`src/rtl/ifetch_queue_if.sv`:
```
// Fetch-side bundle: redirect input, in-order instruction memory port and the
// decoded-side head-of-queue handshake.
interface ifetch_queue_if #(
    parameter int WORD      = 64,
    parameter int INSTR_LEN = 32
);
    logic                 pc_src;
    logic [WORD-1:0]      branch_target;
    logic                 imem_req;
    logic [WORD-1:0]      imem_addr;
    logic                 imem_rvalid;
    logic [INSTR_LEN-1:0] imem_rdata;
    logic                 instr_valid;
    logic                 instr_ready;
    logic [INSTR_LEN-1:0] instruction;
    logic [WORD-1:0]      cur_pc;

    modport master (
        output pc_src, branch_target, imem_rvalid, imem_rdata, instr_ready,
        input  imem_req, imem_addr, instr_valid, instruction, cur_pc
    );

    modport slave (
        input  pc_src, branch_target, imem_rvalid, imem_rdata, instr_ready,
        output imem_req, imem_addr, instr_valid, instruction, cur_pc
    );
endinterface

```
`src/rtl/ifetch_queue.sv`:
```
// Instruction prefetch queue: issues sequential fetches under a credit limit,
// pairs in-order memory responses with their PCs, and flushes on redirect.
module ifetch_queue #(
    parameter int              WORD      = 64,
    parameter int              INSTR_LEN = 32,
    parameter int              DEPTH     = 4,
    parameter logic [WORD-1:0] RESET_PC  = '0
) (
    input logic           clk,
    input logic           reset,
    ifetch_queue_if.slave bus
);
    localparam int PW = $clog2(DEPTH);
    localparam int CW = PW + 1;
    localparam logic [CW:0]     CREDIT  = (CW + 1)'(DEPTH);
    localparam logic [WORD-1:0] PC_STEP = WORD'(4);

    typedef logic [PW-1:0] ptr_t;
    typedef logic [CW-1:0] cnt_t;

    logic [WORD-1:0]      fpc;
    logic [WORD-1:0]      rec_pc   [DEPTH];
    ptr_t                 rec_wr, rec_rd;
    cnt_t                 rec_cnt;
    logic [INSTR_LEN-1:0] q_instr  [DEPTH];
    logic [WORD-1:0]      q_pc     [DEPTH];
    ptr_t                 q_wr, q_rd;
    cnt_t                 q_cnt;
    cnt_t                 drop_cnt;

    cnt_t        in_flight;
    logic [CW:0] credit_used;
    logic        issue, arrive, drop, push, pop, head_valid;

    // Dropped responses still hold an in-flight slot until they arrive, so
    // the credit check counts them alongside recorded requests.
    always_comb begin
        in_flight   = rec_cnt + drop_cnt;
        credit_used = {1'b0, in_flight} + {1'b0, q_cnt};
        issue       = reset && !bus.pc_src && (credit_used < CREDIT);
        arrive      = bus.imem_rvalid && (in_flight != '0);
        drop        = arrive && (drop_cnt != '0);
        push        = arrive && !drop && !bus.pc_src;
        head_valid  = (q_cnt != '0);
        pop         = head_valid && !bus.pc_src && bus.instr_ready;
    end

    assign bus.imem_req    = issue;
    assign bus.imem_addr   = fpc;
    assign bus.instr_valid = head_valid && !bus.pc_src;
    assign bus.instruction = head_valid ? q_instr[q_rd] : '0;
    assign bus.cur_pc      = head_valid ? q_pc[q_rd]    : '0;

    always_ff @(posedge clk or negedge reset) begin
        if (!reset) begin
            fpc      <= RESET_PC;
            rec_wr   <= '0;
            rec_rd   <= '0;
            rec_cnt  <= '0;
            q_wr     <= '0;
            q_rd     <= '0;
            q_cnt    <= '0;
            drop_cnt <= '0;
        end else if (bus.pc_src) begin
            // A response landing this cycle is discarded here, so only the
            // remaining in-flight requests are owed to the drop counter.
            fpc      <= {bus.branch_target[WORD-1:2], 2'b00};
            rec_wr   <= '0;
            rec_rd   <= '0;
            rec_cnt  <= '0;
            q_wr     <= '0;
            q_rd     <= '0;
            q_cnt    <= '0;
            drop_cnt <= in_flight - cnt_t'(arrive);
        end else begin
            if (issue) fpc <= fpc + PC_STEP;
            rec_wr   <= rec_wr + ptr_t'(issue);
            rec_rd   <= rec_rd + ptr_t'(push);
            rec_cnt  <= rec_cnt + cnt_t'(issue) - cnt_t'(push);
            q_wr     <= q_wr + ptr_t'(push);
            q_rd     <= q_rd + ptr_t'(pop);
            q_cnt    <= q_cnt + cnt_t'(push) - cnt_t'(pop);
            drop_cnt <= drop_cnt - cnt_t'(drop);
        end
    end

    // NOTE: storage arrays carry no reset; the counters alone define which
    // entries are live, and outputs are masked to zero while the queue is empty.
    always_ff @(posedge clk) begin
        if (issue) rec_pc[rec_wr] <= fpc;
        if (push) begin
            q_instr[q_wr] <= bus.imem_rdata;
            q_pc[q_wr]    <= rec_pc[rec_rd];
        end
    end
endmodule
```
`src/flat_wrapper.sv`:
```
// flat-port wrapper written by rule: the top's interface ports become plain ports
module ifetch_queue_flat 
#(
    parameter int              WORD      = 64,
    parameter int              INSTR_LEN = 32,
    parameter int              DEPTH     = 4,
    parameter logic [WORD-1:0] RESET_PC  = '0
)
  (clk, reset, bus_pc_src, bus_branch_target, bus_imem_rvalid, bus_imem_rdata, bus_instr_ready, bus_imem_req, bus_imem_addr, bus_instr_valid, bus_instruction, bus_cur_pc);
  ifetch_queue_if #(.WORD(WORD), .INSTR_LEN(INSTR_LEN)) bus_i ();
  input logic clk;
  input logic reset;
  input wire logic [$bits(bus_i.pc_src)-1:0] bus_pc_src;
  input wire logic [$bits(bus_i.branch_target)-1:0] bus_branch_target;
  input wire logic [$bits(bus_i.imem_rvalid)-1:0] bus_imem_rvalid;
  input wire logic [$bits(bus_i.imem_rdata)-1:0] bus_imem_rdata;
  input wire logic [$bits(bus_i.instr_ready)-1:0] bus_instr_ready;
  output wire logic [$bits(bus_i.imem_req)-1:0] bus_imem_req;
  output wire logic [$bits(bus_i.imem_addr)-1:0] bus_imem_addr;
  output wire logic [$bits(bus_i.instr_valid)-1:0] bus_instr_valid;
  output wire logic [$bits(bus_i.instruction)-1:0] bus_instruction;
  output wire logic [$bits(bus_i.cur_pc)-1:0] bus_cur_pc;
  assign bus_i.pc_src = bus_pc_src;
  assign bus_i.branch_target = bus_branch_target;
  assign bus_i.imem_rvalid = bus_imem_rvalid;
  assign bus_i.imem_rdata = bus_imem_rdata;
  assign bus_i.instr_ready = bus_instr_ready;
  assign bus_imem_req = bus_i.imem_req;
  assign bus_imem_addr = bus_i.imem_addr;
  assign bus_instr_valid = bus_i.instr_valid;
  assign bus_instruction = bus_i.instruction;
  assign bus_cur_pc = bus_i.cur_pc;
  ifetch_queue #(.WORD(WORD), .INSTR_LEN(INSTR_LEN), .DEPTH(DEPTH), .RESET_PC(RESET_PC)) u_core (.clk(clk), .reset(reset), .bus(bus_i));
endmodule
```
`config.mk`:
```
export PLATFORM = ihp-sg13g2
export DESIGN_NAME = ifetch_queue_flat
export DESIGN_NICKNAME = d
export VERILOG_FILES = /design/src/rtl/ifetch_queue_if.sv /design/src/rtl/ifetch_queue.sv /design/src/flat_wrapper.sv
export SDC_FILE = /design/constraint.sdc
export NUM_CORES = 1
export LEC_CHECK = 0
export ABC_CLOCK_PERIOD_IN_PS = 1950
export BUFFER_PORTS_ARGS = -buffer_cell sg13g2_buf_2
export CORE_MARGIN = 17
export CORE_UTILIZATION = 40
export CTS_CLUSTER_DIAMETER = 100
export DETAILED_ROUTE_END_ITERATION = 8
export GPL_TIMING_DRIVEN = 0
export HOLD_SLACK_MARGIN = 0.15
export PLACE_DENSITY_LB_ADDON = 0.15
export SYNTH_ARGS = -nofsm -noshare
export SYNTH_HDL_FRONTEND = slang
export SYNTH_SLANG_ARGS = --single-unit
```
`constraint.sdc`:
```
create_clock -name clk -period 1.95 [get_ports clk]
set_input_delay 0.39 -clock clk [delete_from_list [all_inputs] [get_ports clk]]
set_output_delay 0.39 -clock clk [all_outputs]
set_load 0.02 [all_outputs]
```
After elaboration in Yosys (flattened, before gate mapping)
Memory sizes are Yosys's and may differ from the RTL's.
Cells that the tools add are included.
Storage, ports and cells
  register bits after elaboration: 81
  bits of input ports: 101
  RAM bits: 640
  memories kept: 3
Cells by class
  reduce and logical (&&, ||, !) cells: 14
  multiplexer cells: 15
  magnitude comparators: 1
  $add $sub $neg: 13
Memories
  u_core.q_pc: depth 4, bits a word 64, read ports 1, clocked after memory_dff 0, write ports 1, line ifetch_queue.sv:26  | logic [WORD-1:0] q_pc [DEPTH];
  u_core.rec_pc: depth 4, bits a word 64, read ports 1, clocked after memory_dff 0, write ports 1, line ifetch_queue.sv:22  | logic [WORD-1:0] rec_pc [DEPTH];
  u_core.q_instr: depth 4, bits a word 32, read ports 1, clocked after memory_dff 0, write ports 1, line ifetch_queue.sv:25  | logic [INSTR_LEN-1:0] q_instr [DEPTH];
Operators with widths (count)
  2-to-1 mux 64 bit: 3
  adder 64 x 3 -> 64 bit (second input constant): 1
  2-to-1 mux 32 bit: 1
  subtractor 3 x 1 -> 3 bit: 4
  2-to-1 mux 3 bit: 3
  nonzero test 3 bit: 3
  adder 2 x 1 -> 2 bit: 4
  logical AND 1 bit: 8
  2-to-1 mux 2 bit: 4
  adder 3 x 1 -> 3 bit: 2
  adder 3 x 3 -> 4 bit: 1
  less-than comparator 4 x 3 -> 1 bit (second input constant): 1
  2-to-1 mux 1 bit: 4
  adder 3 bit: 1
  zero test 1 bit: 2
  nonzero test 2 bit: 1

Depth between registers and ports, before layout
Gate-level depths: netlist of run 1.
  depth after elaboration: 10
  gate-level depth with buffers: 12
  depth with buffers taken out: 7

Worst setup path before layout of run 1
Ideal clock, no wire load.
  path kind: register -> output
  start: reg u_core.q_rd[0]
  end: out bus_instruction[23]
  buffers on the path: 3
  setup slack: 0.360 ns
  data arrival time: 1.200 ns
  cell stages (with the launch flop): 6
  cell sequence: dfrbpq_1 buf_1 buf_2 buf_1 mux4_1 nor2b_1
Between the ends
  cells in the longest elaborated chain, start to end: 2
Ends and longest elaborated chain
  from (decl): line ifetch_queue.sv:27  | ptr_t q_wr, q_rd;
  from (signal assigned): line ifetch_queue.sv:81  | q_rd <= q_rd + ptr_t'(pop);
  memory (4 x 32 bit)
  2-to-1 mux 32 bit: line ifetch_queue.sv:51  | assign bus.instruction = head_valid ? q_instr[q_rd] : '0;
  to (decl): line flat_wrapper.sv:21  | output wire logic [$bits(bus_i.instruction)-1:0] bus_instruction;
No other way between the ends.

Worst setup path in the final report of run 1
  start: reg u_core.rec_cnt[0]
  end: mem u_core.rec_pc[0][37]
Between the ends
  cells in the longest elaborated chain, start to end: 6
Ends and longest elaborated chain
  from (decl): line ifetch_queue.sv:24  | cnt_t rec_cnt;
  from (signal assigned): line ifetch_queue.sv:79  | rec_cnt <= rec_cnt + cnt_t'(issue) - cnt_t'(push);
  adder 3 bit: line ifetch_queue.sv:38  | in_flight = rec_cnt + drop_cnt;
  adder 3 x 3 -> 4 bit: line ifetch_queue.sv:39  | credit_used = {1'b0, in_flight} + {1'b0, q_cnt};
  less-than comparator 4 x 3 -> 1 bit: line ifetch_queue.sv:40  | issue = reset && !bus.pc_src && (credit_used < CREDIT);
  logical AND 1 bit: line ifetch_queue.sv:40
  2-to-1 mux 1 bit: line ifetch_queue.sv:90  | if (issue) rec_pc[rec_wr] <= fpc;
  2-to-1 mux 1 bit (not written as such): line ifetch_queue.sv:90
  to (decl): line ifetch_queue.sv:22
No other way between the ends.

==> impl_metrics.csv, run 1 <==
group,metric,value,unit
floorplanning,design.core.area,0.152,mm²
routing,finalWirelength,142000,µm
timing,tightest_slew,0.481,ns
placement,dp_hpwl,109000,µm
clocking,cts_root_buf,"buf_16",
synth,ys_types,41,
timing,setup_violations,9,
clocking,cts_max_path_buffers,3,
synth,synth_top_area_cell,"dfrbpq_1",
placement,post_dp_cell_area,0.0696,mm²
cells_and_area,seqCellArea,0.0345,mm²
floorplanning,num_rows,103,
cells_and_area,multi_input_area,0.0234,mm²
worst_setup_path,arrival,2.21,ns
floorplanning,die_area,0.182,mm²
timing,fin_skew,0.0331,ns
timing,period_needed,1.97,ns
worst_setup_path,crit_path_start_kind,"flop",
timing,max_slew_margin,80.8,%
global_route,grt_pass1_wl,202000,µm
cells_and_area,drive_above_1_share,21.7,%
cells_and_area,final_cells,3650,
synth,synthTopCellsByCount,"dfrbpq_1 (703), mux2_1 (633), mux4_1 (157)",
cells_and_area,n_fill_cell,7982,
power_and_ir_drop,powerDensity,653,mW/mm²
routing,vias_per_cell,5.96,
timing,fin_ws,-0.0226,ns
timing,grt_setup_unrepaired,"true",
synth,synth_area_leaders,"dfrbpq_1 (56%), mux2_1 (19%), mux4_1 (9.7%), buf_8 (2.8%), nor2b_1 (1.7%)",
worst_setup_path,critPathMaxFanout,8,
hold_path,hold_class,"input port to flop",
worst_setup_path,worst_setup_path_end_kind,"flop",
cells_and_area,num-nets-final,3744,
power_and_ir_drop,irDropWorstVdd,22.7,mV
routing,ant_nets,0,
synth,avgSynthCellArea,25.9,µm²
power_and_ir_drop,p_leak,5250,nW
synth,synth_top_cell_area_share,56.0,%
global_route,grt_antenna_before_repair,0,
synth,syn_area,0.0615,mm²
global_route,grt_util_metal3,16.7,%
timing,fin_crit_sh,101,%
timing,timing.hold.ws,0.226,ns
outcome,status,"finished with violations",
run,max-cap-violations,0,
clocking,cts_max_level,4,
global_route,grt_busiest_layer,"Metal2",
global_route,gr-usage-metal2,23.1,%
global_route,grt_pass1_vias,23700,
outcome,violations,"max-fanout violations, negative setup slack",
power_and_ir_drop,fin_total_pwr,51.6,mW
synth,yosysWarnings,1,
global_route,grt_max_degree,17,
routing,firstDrtPassIters,5,
timing,slew_violations,0,
clocking,worstSkewPairLatency,0.36,ns
cells_and_area,stdcell_area,0.0790,mm²
placement,place_ws,-1.41,ns
floorplanning,die_x,426,µm
floorplanning,ioPinCount,263,
timing,setup_tns,-0.0590,ns
floorplanning,tapCellCount,0,
placement,place_inst,3425,
global_route,metal4_usage,0.170,%
routing,drc,0,
floorplanning,start_util,40.3,%
placement,gp_congestion,0.540,
global_route,overflow,0,
timing,clock.fmax,0.507,GHz
clocking,cts_tree,"built",
synth,ys.flop_type,"dfrbpq_1",
clocking,cts_sinks,703,
clocking,numCtsBuffers,105,
global_route,globalRouteTotalUtil,9.86,%
synth,seq_area_frac_synth,56.0,%
synth,syn_inst,2374,
routing,drtIter0Drc,1124,
routing,num_vias,21800,
synth,synth.most_common_cell,"dfrbpq_1",
worst_setup_path,cp.required,2.19,ns
clocking,path_clk_slew,0.03,ns
floorplanning,die_h,426,µm
cells_and_area,antennaDiodeCount,0,
cells_and_area,final_core_util,51.8,%
synth,synth_seq_cells,703,
timing,drv_fanout,1,
timing,hold_viol_final,0,
routing,wire_per_inst,38.8,µm
placement,portBuffers,254,
cells_and_area,syn_to_final_growth,28.4,%
worst_setup_path,crit_type,"flop to flop",
==> power by group <==
group / internal (mW) / total (mW) / switching (mW)
Clock: 8.41 / 12.8 / 4.40
Combinational: 7.09 / 11.9 / 4.83
Sequential: 25.4 / 26.9 / 1.48
Total: 40.9 / 51.6 / 10.7
==> cells in the final DEF, fill, tap and decap left out, types with 11 or more instances in the layout <==
cell,synthesis,layout
nor2b_1,113,108
mux4_1,157,157
dlygate4sd3_1,0,25
buf_4,44,85
nand2_1,84,82
buf_8,74,147
nand3_1,32,32
nor3_2,8,16
buf_2,56,343
o21ai_1,61,61
nor2_1,41,40
a21oi_1,15,13
buf_1,81,153
a22oi_1,14,14
nand4_1,26,26
nor4_1,29,22
inv_1,35,36
buf_16,3,154
dfrbpq_1,703,695
nor4_2,4,11
xnor2_1,41,41
nor3_1,40,32
tiehi,1,624
mux2_1,633,633
==> layout make-up <==
type	instances	area share, %
sequential	703	43.6
multi-input combinational	1373	29.6
timing repair buffer	551	9.11
clock buffer	113	6.49
tie	628	5.77
buffer	243	5.06
inverter	38	0.317
clock inverter	1	0.00689
==> cell families after synthesis <==
logic type             after synthesis  synth area share, %
flip-flops                         703                 56.0
AND/OR/NAND/NOR                    429                 6.46
AO/OA/AOI/OAI                      100                 1.60
other                                2               0.0236
XOR/XNOR                            50                 1.18
buffers and inverters              296                 6.22
multiplexers                       794                 28.5
==> critical path: stages, from the launching register on <==
cell	delay, ns
dfrbpq_2	0.20
buf_8	0.08
or2_1	0.11
a22oi_1	0.09
a221oi_1	0.10
buf_2	0.11
or3_1	0.21
buf_8	0.12
buf_8	0.08
nor3_2	0.09
buf_8	0.13
buf_1	0.10
buf_8	0.08
buf_8	0.07
buf_8	0.09
mux2_2	0.18
==> repair_timing <==
| action | 4_1_cts | 5_1_grt |
|---|---|---|
| setup endpoints to repair | 766 | 628 |
| resized for setup | 281 | 191 |
| setup buffers | 51 | 62 |
| hold buffers | 12 | 13 |
| pin swaps | 16 | 24 |
| hold endpoints to repair | 12 | 13 |
==> state kept, by name, indices dropped and copies added (netlist names) <==
name                  cells
u_core.bus.imem_addr     62
u_core.drop_cnt           3
u_core.q_cnt              3
u_core.q_instr          128
u_core.q_pc             248
u_core.q_rd               2
u_core.q_wr               2
u_core.rec_cnt            3
u_core.rec_pc           248
u_core.rec_rd             2
u_core.rec_wr             2
==> layer usage <==
metal   wire [µm]  share of wire (%)  vias to the layer above
Metal1          -                  -                    11200
Metal2      73700                 52                    10200
Metal3      65800                 46                      338
Metal4       2170                1.5                        2
Metal5          8             0.0056                        -
==> worst paths after layout <==
kind	startpoint	endpoint	slack [ns]	cells after the start
max	u_core.rec_cnt[0]	u_core.rec_pc[0][37]	-0.02	15
min	bus_branch_target[17]	u_core.bus.imem_addr[17]	0.23	3
max reg2reg	u_core.rec_cnt[0]	u_core.rec_pc[0][37]	-0.02	15
min reg2reg	u_core.q_pc[3][48]	u_core.q_pc[3][48]	0.31	1
max in group asynchronous	reset	u_core.bus.imem_addr[58]	0.49	5
min in group asynchronous	reset	u_core.bus.imem_addr[63]	0.24	1
Power figures use the tool's default switching activity.
==> inputs of run 2 (changes only) <==
--- a/config.mk
+++ b/config.mk
@@ -8,12 +8,12 @@
 export ABC_CLOCK_PERIOD_IN_PS = 1950
 export BUFFER_PORTS_ARGS = -buffer_cell sg13g2_buf_2
 export CORE_MARGIN = 17
-export CORE_UTILIZATION = 40
+export CORE_UTILIZATION = 50
 export CTS_CLUSTER_DIAMETER = 100
 export DETAILED_ROUTE_END_ITERATION = 8
 export GPL_TIMING_DRIVEN = 0
-export HOLD_SLACK_MARGIN = 0.15
-export PLACE_DENSITY_LB_ADDON = 0.15
+export HOLD_SLACK_MARGIN = 0.12
+export PLACE_DENSITY = 0.78
 export SYNTH_ARGS = -nofsm -noshare
 export SYNTH_HDL_FRONTEND = slang
 export SYNTH_SLANG_ARGS = --single-unit
==> run 2 against run 1 <==
Net effect:
- the flow finishes with violations (max-fanout violations)
- register-to-register slack better by 0.02 ns
- core utilization increased by 11 points
- cell area down 2.8%
- die area is 18% lower
- non-clock buffer count down 53
- setup slack better by 0.024 ns
- critical path type unchanged
- critical endpoint is now u_core.bus.imem_addr[32]
- largest cell class unchanged
- largest power group unchanged
- highest routed layer unchanged
==> impl_metrics.csv, run 2 (synthesized netlist as in run 1, its figures left out) <==
group,metric,value,unit
floorplanning,ioPinCount,263,
global_route,grt_pass1_wl,186000,µm
worst_setup_path,ff2ff_setup_slack,0.001,ns
timing,grt_setup_unrepaired,"true",
floorplanning,die_area,0.148,mm²
floorplanning,tapCellCount,0,
routing,drtIter0Drc,1074,
worst_setup_path,cp.required,2.16,ns
cells_and_area,antennaDiodeCount,0,
routing,drc,0,
placement,gp_congestion,0.528,
hold_path,hp-start,"bus_branch_target[19]",
clocking,worstSkewPairLatency,0.35,ns
worst_setup_path,r2r_start,"u_core.rec_cnt[0]",
routing,vias_per_cell,6.00,
timing,clock.fmax,0.513,GHz
outcome,violations,"max-fanout violations",
placement,post_dp_cell_area,0.0696,mm²
worst_setup_path,cp.depth,13,
worst_setup_path,crit_type,"flop to flop",
timing,tightest_slew,0.455,ns
routing,finalWirelength,128000,µm
run,max-cap-violations,0,
floorplanning,die_h,385,µm
worst_setup_path,cpPeakStageDelay,0.30,ns
cells_and_area,seqCellArea,0.0345,mm²
power_and_ir_drop,p_sw,10.4,mW
placement,portBuffers,254,
global_route,grt_antenna_before_repair,0,
cells_and_area,num-nets-final,3692,
floorplanning,start_util,50.5,%
timing,timing.hold.ws,0.209,ns
worst_setup_path,crit_path_top_delay_cell,"nor4_1",
timing,setup_violations,0,
global_route,grt_pass1_vias,23100,
clocking,numCtsBuffers,106,
clocking,cts_max_path_buffers,3,
routing,wire_per_inst,35.6,µm
worst_setup_path,arrival,2.16,ns
power_and_ir_drop,sw_frac_of_total,20.5,%
clocking,cts_sinks,703,
clocking,path_clk_slew,0.03,ns
floorplanning,num_rows,92,
clocking,cts_hold_buf,0,
hold_path,hold_class,"input port to flop",
cells_and_area,stdcell_area,0.0768,mm²
routing,firstDrtPassIters,5,
floorplanning,die_x,385,µm
clocking,cts_root_buf,"buf_16",
timing,hold_viol_final,0,
worst_setup_path,reg2reg_depth,13,
global_route,globalRouteTotalUtil,11.0,%
worst_setup_path,critPathMaxFanout,8,
cells_and_area,reg_top3,"u_core.q_pc x248, u_core.rec_pc x248, u_core.q_instr x128",
timing,max_slew_margin,81.8,%
timing,drv_fanout,1,
power_and_ir_drop,powerDensity,661,mW/mm²
timing,fin_crit_sh,99.9,%
global_route,overflow,0,
cells_and_area,drive_above_1_share,20.7,%
floorplanning,design.core.area,0.122,mm²
outcome,status,"finished with violations",
cells_and_area,n_fill_cell,5440,
power_and_ir_drop,p_leak,3470,nW
cells_and_area,layout.cells.most_common,"dfrbpq_1",
placement,dp_hpwl,97400,µm
routing,num_vias,21600,
clocking,cts_tree,"built",
worst_setup_path,cpLargestDelayFamily,"buffers and inverters",
power_and_ir_drop,intPower,40.3,mW
clocking,cts_max_level,4,
timing,period_needed,1.95,ns
power_and_ir_drop,irDropWorstVdd,16.1,mV
cells_and_area,multi_input_area,0.0234,mm²
worst_setup_path,path_buf_inv,7,
timing,fin_skew,0.0142,ns
worst_setup_path,cp_cell_sequence,"buf_8 -> buf_16 -> nand3_1 -> a21oi_2 -> xor2_1 -> buf_1 -> buf_2 -> buf_2 -> buf_2 -> buf_2 -> nor4_1 -> xnor2_1 -> o21ai_1",
routing,ant_nets,0,
hold_path,min_delay_path_depth,3,
worst_setup_path,crit_top_cell,"buf_2",
cells_and_area,layout_common_cells,"dfrbpq_1 (694), mux2_1 (633), tiehi (624), buf_2 (358), buf_1 (164)",
power_and_ir_drop,comb_power_share,21.8,%
cells_and_area,syn_to_final_growth,24.8,%
hold_path,whs_endpoint,"u_core.bus.imem_addr[19]",
power_and_ir_drop,clkPwrFrac,25.3,%
worst_setup_path,worst_setup_path_end_kind,"flop",
power_and_ir_drop,power_frac_seq,52.9,%
global_route,grt_max_degree,17,
timing,slew_violations,0,
power_and_ir_drop,fin_total_pwr,50.7,mW
worst_setup_path,r2r-end,"u_core.bus.imem_addr[32]",
worst_setup_path,crit_path_start_kind,"flop",
-- run 2: cell types whose count changed in the layout (fill, tap and decap cells not counted), sizes merged --
| cell | previous run | this run |
|---|---|---|
| inv | 39 | 38 |
| buf | 882 | 856 |
| dlygate4sd3 | 25 | 0 |
-- run 2: power groups by stage --
stage               registers [mW]  clock network (mW)  logic [mW]
finish                        26.8                12.8        11.1
global route                  27.1                13.4        11.8
CTS                           26.8                12.9        10.8
detailed placement            26.9                   0        10.2
global placement              26.8                   0        9.83
floorplan                     26.5                   0        7.68
-- run 2: cell type report --
class	count	share of cell area (%)
Inverter	38	0.312
Clock buffer	115	6.76
Timing Repair Buffer	492	6.84
Multi-Input combinational cell	1373	30.4
Buffer	249	4.86
Sequential cell	703	44.9
Tie cell	628	5.94
-- run 2: through the flow --
step                      utilization, %  setup WS, ns  setup TNS, ns  std cells
after floorplan                        -         0.360              0       3000
after global placement              56.1        -0.991        -314.09       3254
after detailed placement            57.1         -1.36        -514.59       3423
after CTS                           62.4        -0.129         -0.253       3571
after global routing                63.0       -0.0672         -0.839       3598
final                               63.0       0.00115              0       3598
-- run 2: how the worst max path moves through the flow --
stage	start	to	slack [ns]
6_report	u_core.rec_cnt[0]	u_core.bus.imem_addr[32]	0.001
5_1_grt	u_core.drop_cnt[0]	bus_imem_req	-0.07
4_1_cts	u_core.rec_cnt[1]	u_core.drop_cnt[0]	-0.13
3_5_place_dp	reset	u_core.rec_pc[0][30]	-1.36
3_3_place_gp	reset	bus_imem_req	-0.99
2_1_floorplan	u_core.q_rd[0]	bus_instruction[23]	0.36
-- run 2: layer usage --
metal | vias to the layer above | track usage (%) | routed length, µm
Metal1 | 11100 | - | -
Metal5 | - | 0 | 290
Metal4 | 22 | 0.240 | 3500
Metal2 | 9958 | 25.1 | 63400
Metal3 | 518 | 19.2 | 60800
-- run 2: what timing repair did --
| action | 4_1_cts | 5_1_grt |
|---|---|---|
| pin swaps | 7 | 22 |
| endpoints found under the setup margin | 755 | 610 |
| setup buffers | 37 | 37 |
| gates resized for setup | 232 | 94 |
-- run 2: worst register-to-register path: stages, from the launching register on --
cell and delay (ns):
dfrbpq_2 0.18, buf_8 0.07, buf_16 0.07, nand3_1 0.13
a21oi_2 0.12, xor2_1 0.11, buf_1 0.11, buf_2 0.09
buf_2 0.13, buf_2 0.11, buf_2 0.19, nor4_1 0.30
xnor2_1 0.15, o21ai_1 0.07
==> inputs of run 3 (changes only) <==
--- a/config.mk
+++ b/config.mk
@@ -12,7 +12,7 @@
 export CTS_CLUSTER_DIAMETER = 100
 export DETAILED_ROUTE_END_ITERATION = 8
 export GPL_TIMING_DRIVEN = 0
-export HOLD_SLACK_MARGIN = 0.12
+export HOLD_SLACK_MARGIN = 0.05
 export PLACE_DENSITY = 0.78
 export SYNTH_ARGS = -nofsm -noshare
 export SYNTH_HDL_FRONTEND = slang
==> constraint.sdc (replaced) <==
create_clock -name clk -period 1.95 [get_ports clk]
set_input_delay 0.585 -clock clk [delete_from_list [all_inputs] [get_ports clk]]
set_output_delay 0.585 -clock clk [all_outputs]
set_load 0.1 [all_outputs]
==> run 3 against run 2 <==
Net effect:
- the run ends with max-fanout violations, negative setup slack unresolved
- register-to-register slack about the same
- total power increased by 4.5%
- critical path depth decreased by 3
- non-clock buffer count increased by 19
- count of clock-buffer cells in the layout decreased by 2
- cell area increased by 5.0%
- final cell count increased by 0.50%
- global-route usage increased by 0.26 points
- fmax decreased by 6.5%
- flip-flop and latch count unchanged
- routed wire length increased by 3.6%
- first-iteration DRC count increased by 10%
- critical path type is now input port to output pin
- largest cell class unchanged
==> impl_metrics.csv, run 3 (synthesized netlist as in run 1, its figures left out) <==
group,metric,value,unit
outcome,status,"finished with violations",
outcome,violations,"max-fanout violations, negative setup slack",
timing,period_needed,2.08,ns
global_route,grt_max_degree,17,
clocking,cts_root_buf,"buf_16",
timing,setup_tns,-0.314,ns
timing,timing.hold.ws,0.313,ns
worst_setup_path,ff2ff_setup_slack,0,ns
placement,dp_hpwl,98600,µm
timing,max_slew_margin,82.1,%
worst_setup_path,arrival,1.50,ns
routing,ant_nets,0,
worst_setup_path,crit_top_cell,"buf_16",
global_route,overflow,0,
timing,clock.fmax,0.480,GHz
routing,wl_metal3,61700,µm
power_and_ir_drop,clkPwrFrac,24.1,%
worst_setup_path,cp_cell_sequence,"buf_16 -> buf_16 -> buf_16 -> nand2b_2 -> nor2_1 -> a221oi_1 -> or3_1 -> buf_8 -> inv_16 -> buf_16",
routing,finalWirelength,133000,µm
routing,num_vias,21800,
clocking,cts_max_level,4,
worst_setup_path,crit_path_top_delay_cell,"a221oi_1",
global_route,globalRouteTotalUtil,11.2,%
cells_and_area,n_fill_cell,5077,
clocking,cts_sinks,703,
clocking,path_clk_slew,0.02,ns
floorplanning,design.core.area,0.122,mm²
cells_and_area,multi_input_area,0.0237,mm²
floorplanning,die_x,385,µm
clocking,numCtsBuffers,105,
global_route,grt_pass1_vias,23400,
routing,top_layer,"Metal5",
routing,drc,0,
worst_setup_path,crit_type,"input port to output pin",
placement,portBuffers,254,
power_and_ir_drop,p_sw,11.8,mW
power_and_ir_drop,fin_total_pwr,53.0,mW
worst_setup_path,path_buf_inv,6,
power_and_ir_drop,sw_frac_of_total,22.2,%
floorplanning,tapCellCount,0,
timing,fin_ws,-0.133,ns
clocking,worstSkewPairLatency,0.34,ns
worst_setup_path,cpLargestDelayFamily,"buffers and inverters",
power_and_ir_drop,intPower,41.2,mW
power_and_ir_drop,irDropWorstVdd,15.2,mV
placement,post_dp_cell_area,0.0699,mm²
run,max-cap-violations,0,
clocking,cts_max_path_buffers,3,
timing,hold_viol_final,0,
routing,vias_per_cell,6.04,
clocking,cts_hold_buf,0,
timing,drv_fanout,1,
timing,setup_violations,25,
floorplanning,die_area,0.148,mm²
power_and_ir_drop,power_frac_seq,50.7,%
cells_and_area,reg_top3,"u_core.q_pc x248, u_core.rec_pc x248, u_core.q_instr x128",
worst_setup_path,cp.required,1.36,ns
floorplanning,ioPinCount,263,
routing,firstDrtPassIters,5,
cells_and_area,layout.cells.most_common,"dfrbpq_1",
timing,slew_violations,0,
cells_and_area,stdcell_area,0.0807,mm²
timing,fin_crit_sh,107,%
worst_setup_path,cpPeakStageDelay,0.22,ns
global_route,grt_antenna_before_repair,0,
cells_and_area,layout_common_cells,"dfrbpq_1 (694), mux2_1 (633), tiehi (624), buf_2 (245), buf_8 (244)",
cells_and_area,antennaDiodeCount,0,
floorplanning,start_util,50.5,%
routing,drt-metal2-wl,66700,µm
placement,gp_congestion,0.532,
routing,wl_metal4,3400,µm
floorplanning,die_h,385,µm
timing,fin_skew,0.00894,ns
worst_setup_path,crit_path_start_kind,"input port",
hold_path,hold_class,"flop to flop",
power_and_ir_drop,powerDensity,657,mW/mm²
worst_setup_path,critPathMaxFanout,3,
cells_and_area,syn_to_final_growth,31.1,%
routing,drtIter0Drc,1183,
cells_and_area,drive_above_1_share,24.4,%
power_and_ir_drop,p_leak,3380,nW
floorplanning,num_rows,92,
timing,grt_setup_unrepaired,"true",
routing,wire_per_inst,36.7,µm
cells_and_area,seqCellArea,0.0345,mm²
global_route,grt_pass1_wl,190000,µm
cells_and_area,num-nets-final,3710,
clocking,cts_tree,"built",
power_and_ir_drop,comb_power_share,25.3,%
timing,tightest_slew,0.449,ns
worst_setup_path,worst_setup_path_end_kind,"output pin",
==> run 3: worst paths after layout <==
check	start	endpoint	cells past startpoint
worst max-delay path	reset	bus_imem_req	10
worst min-delay path	u_core.rec_pc[3][52]	u_core.rec_pc[3][52]	1
worst max register to register	u_core.rec_cnt[0]	u_core.rec_pc[1][32]	15
worst min register to register	u_core.rec_pc[3][52]	u_core.rec_pc[3][52]	1
max in group asynchronous	reset	u_core.bus.imem_addr[35]	5
min in group asynchronous	reset	u_core.bus.imem_addr[43]	3
==> run 3: final cells by class <==
type / count / share of cell area, %
Inverter: 38 / 0.299
Clock inverter: 1 / 0.00675
Multi-Input combinational cell: 1373 / 29.3
Sequential cell: 703 / 42.7
Buffer: 245 / 5.30
Clock buffer: 113 / 6.35
Tie cell: 628 / 5.65
Timing Repair Buffer: 515 / 10.3
==> run 3: metrics by stage <==
step | setup WS (ns) | std cells | util [%]
floorplan | -0.159 | 3000 | -
global placement | -1.53 | 3254 | 56.4
detailed placement | -1.41 | 3426 | 57.4
CTS | -0.221 | 3576 | 65.0
global route | -0.209 | 3616 | 66.2
finish | -0.133 | 3616 | 66.2
==> run 3: repair_timing <==
item | CTS | global route
gates resized for setup | 564 | 144
setup buffers | 46 | 46
pin swaps | 13 | 16
setup endpoints to repair | 779 | 560
==> run 3: power by group through the flow <==
stage / logic [mW] / registers, mW / clock network, mW
after global routing: 14.1 / 27.1 / 13.3
after global placement: 11.2 / 26.8 / 0
after detailed placement: 11.6 / 26.9 / 0
final: 13.4 / 26.9 / 12.8
after CTS: 12.8 / 26.8 / 12.8
after floorplan: 8.59 / 27.0 / 0
==> run 3: metal layers <==
metal | vias up | track usage (%)
Metal5 | - | 0.167
Metal4 | 31 | 0.333
Metal3 | 497 | 19.5
Metal2 | 10200 | 25.5
Metal1 | 11100 | -
==> run 3: worst register-to-register path, stage delays in order (launching register included) <==
cell	delay (ns)
dfrbpq_1	0.19
buf_8	0.08
buf_8	0.07
nand3_1	0.13
a21oi_2	0.10
xor2_1	0.11
or3_1	0.21
buf_8	0.11
buf_1	0.09
buf_8	0.09
nor3_2	0.10
buf_8	0.13
buf_8	0.09
buf_8	0.08
buf_8	0.09
mux2_1	0.17
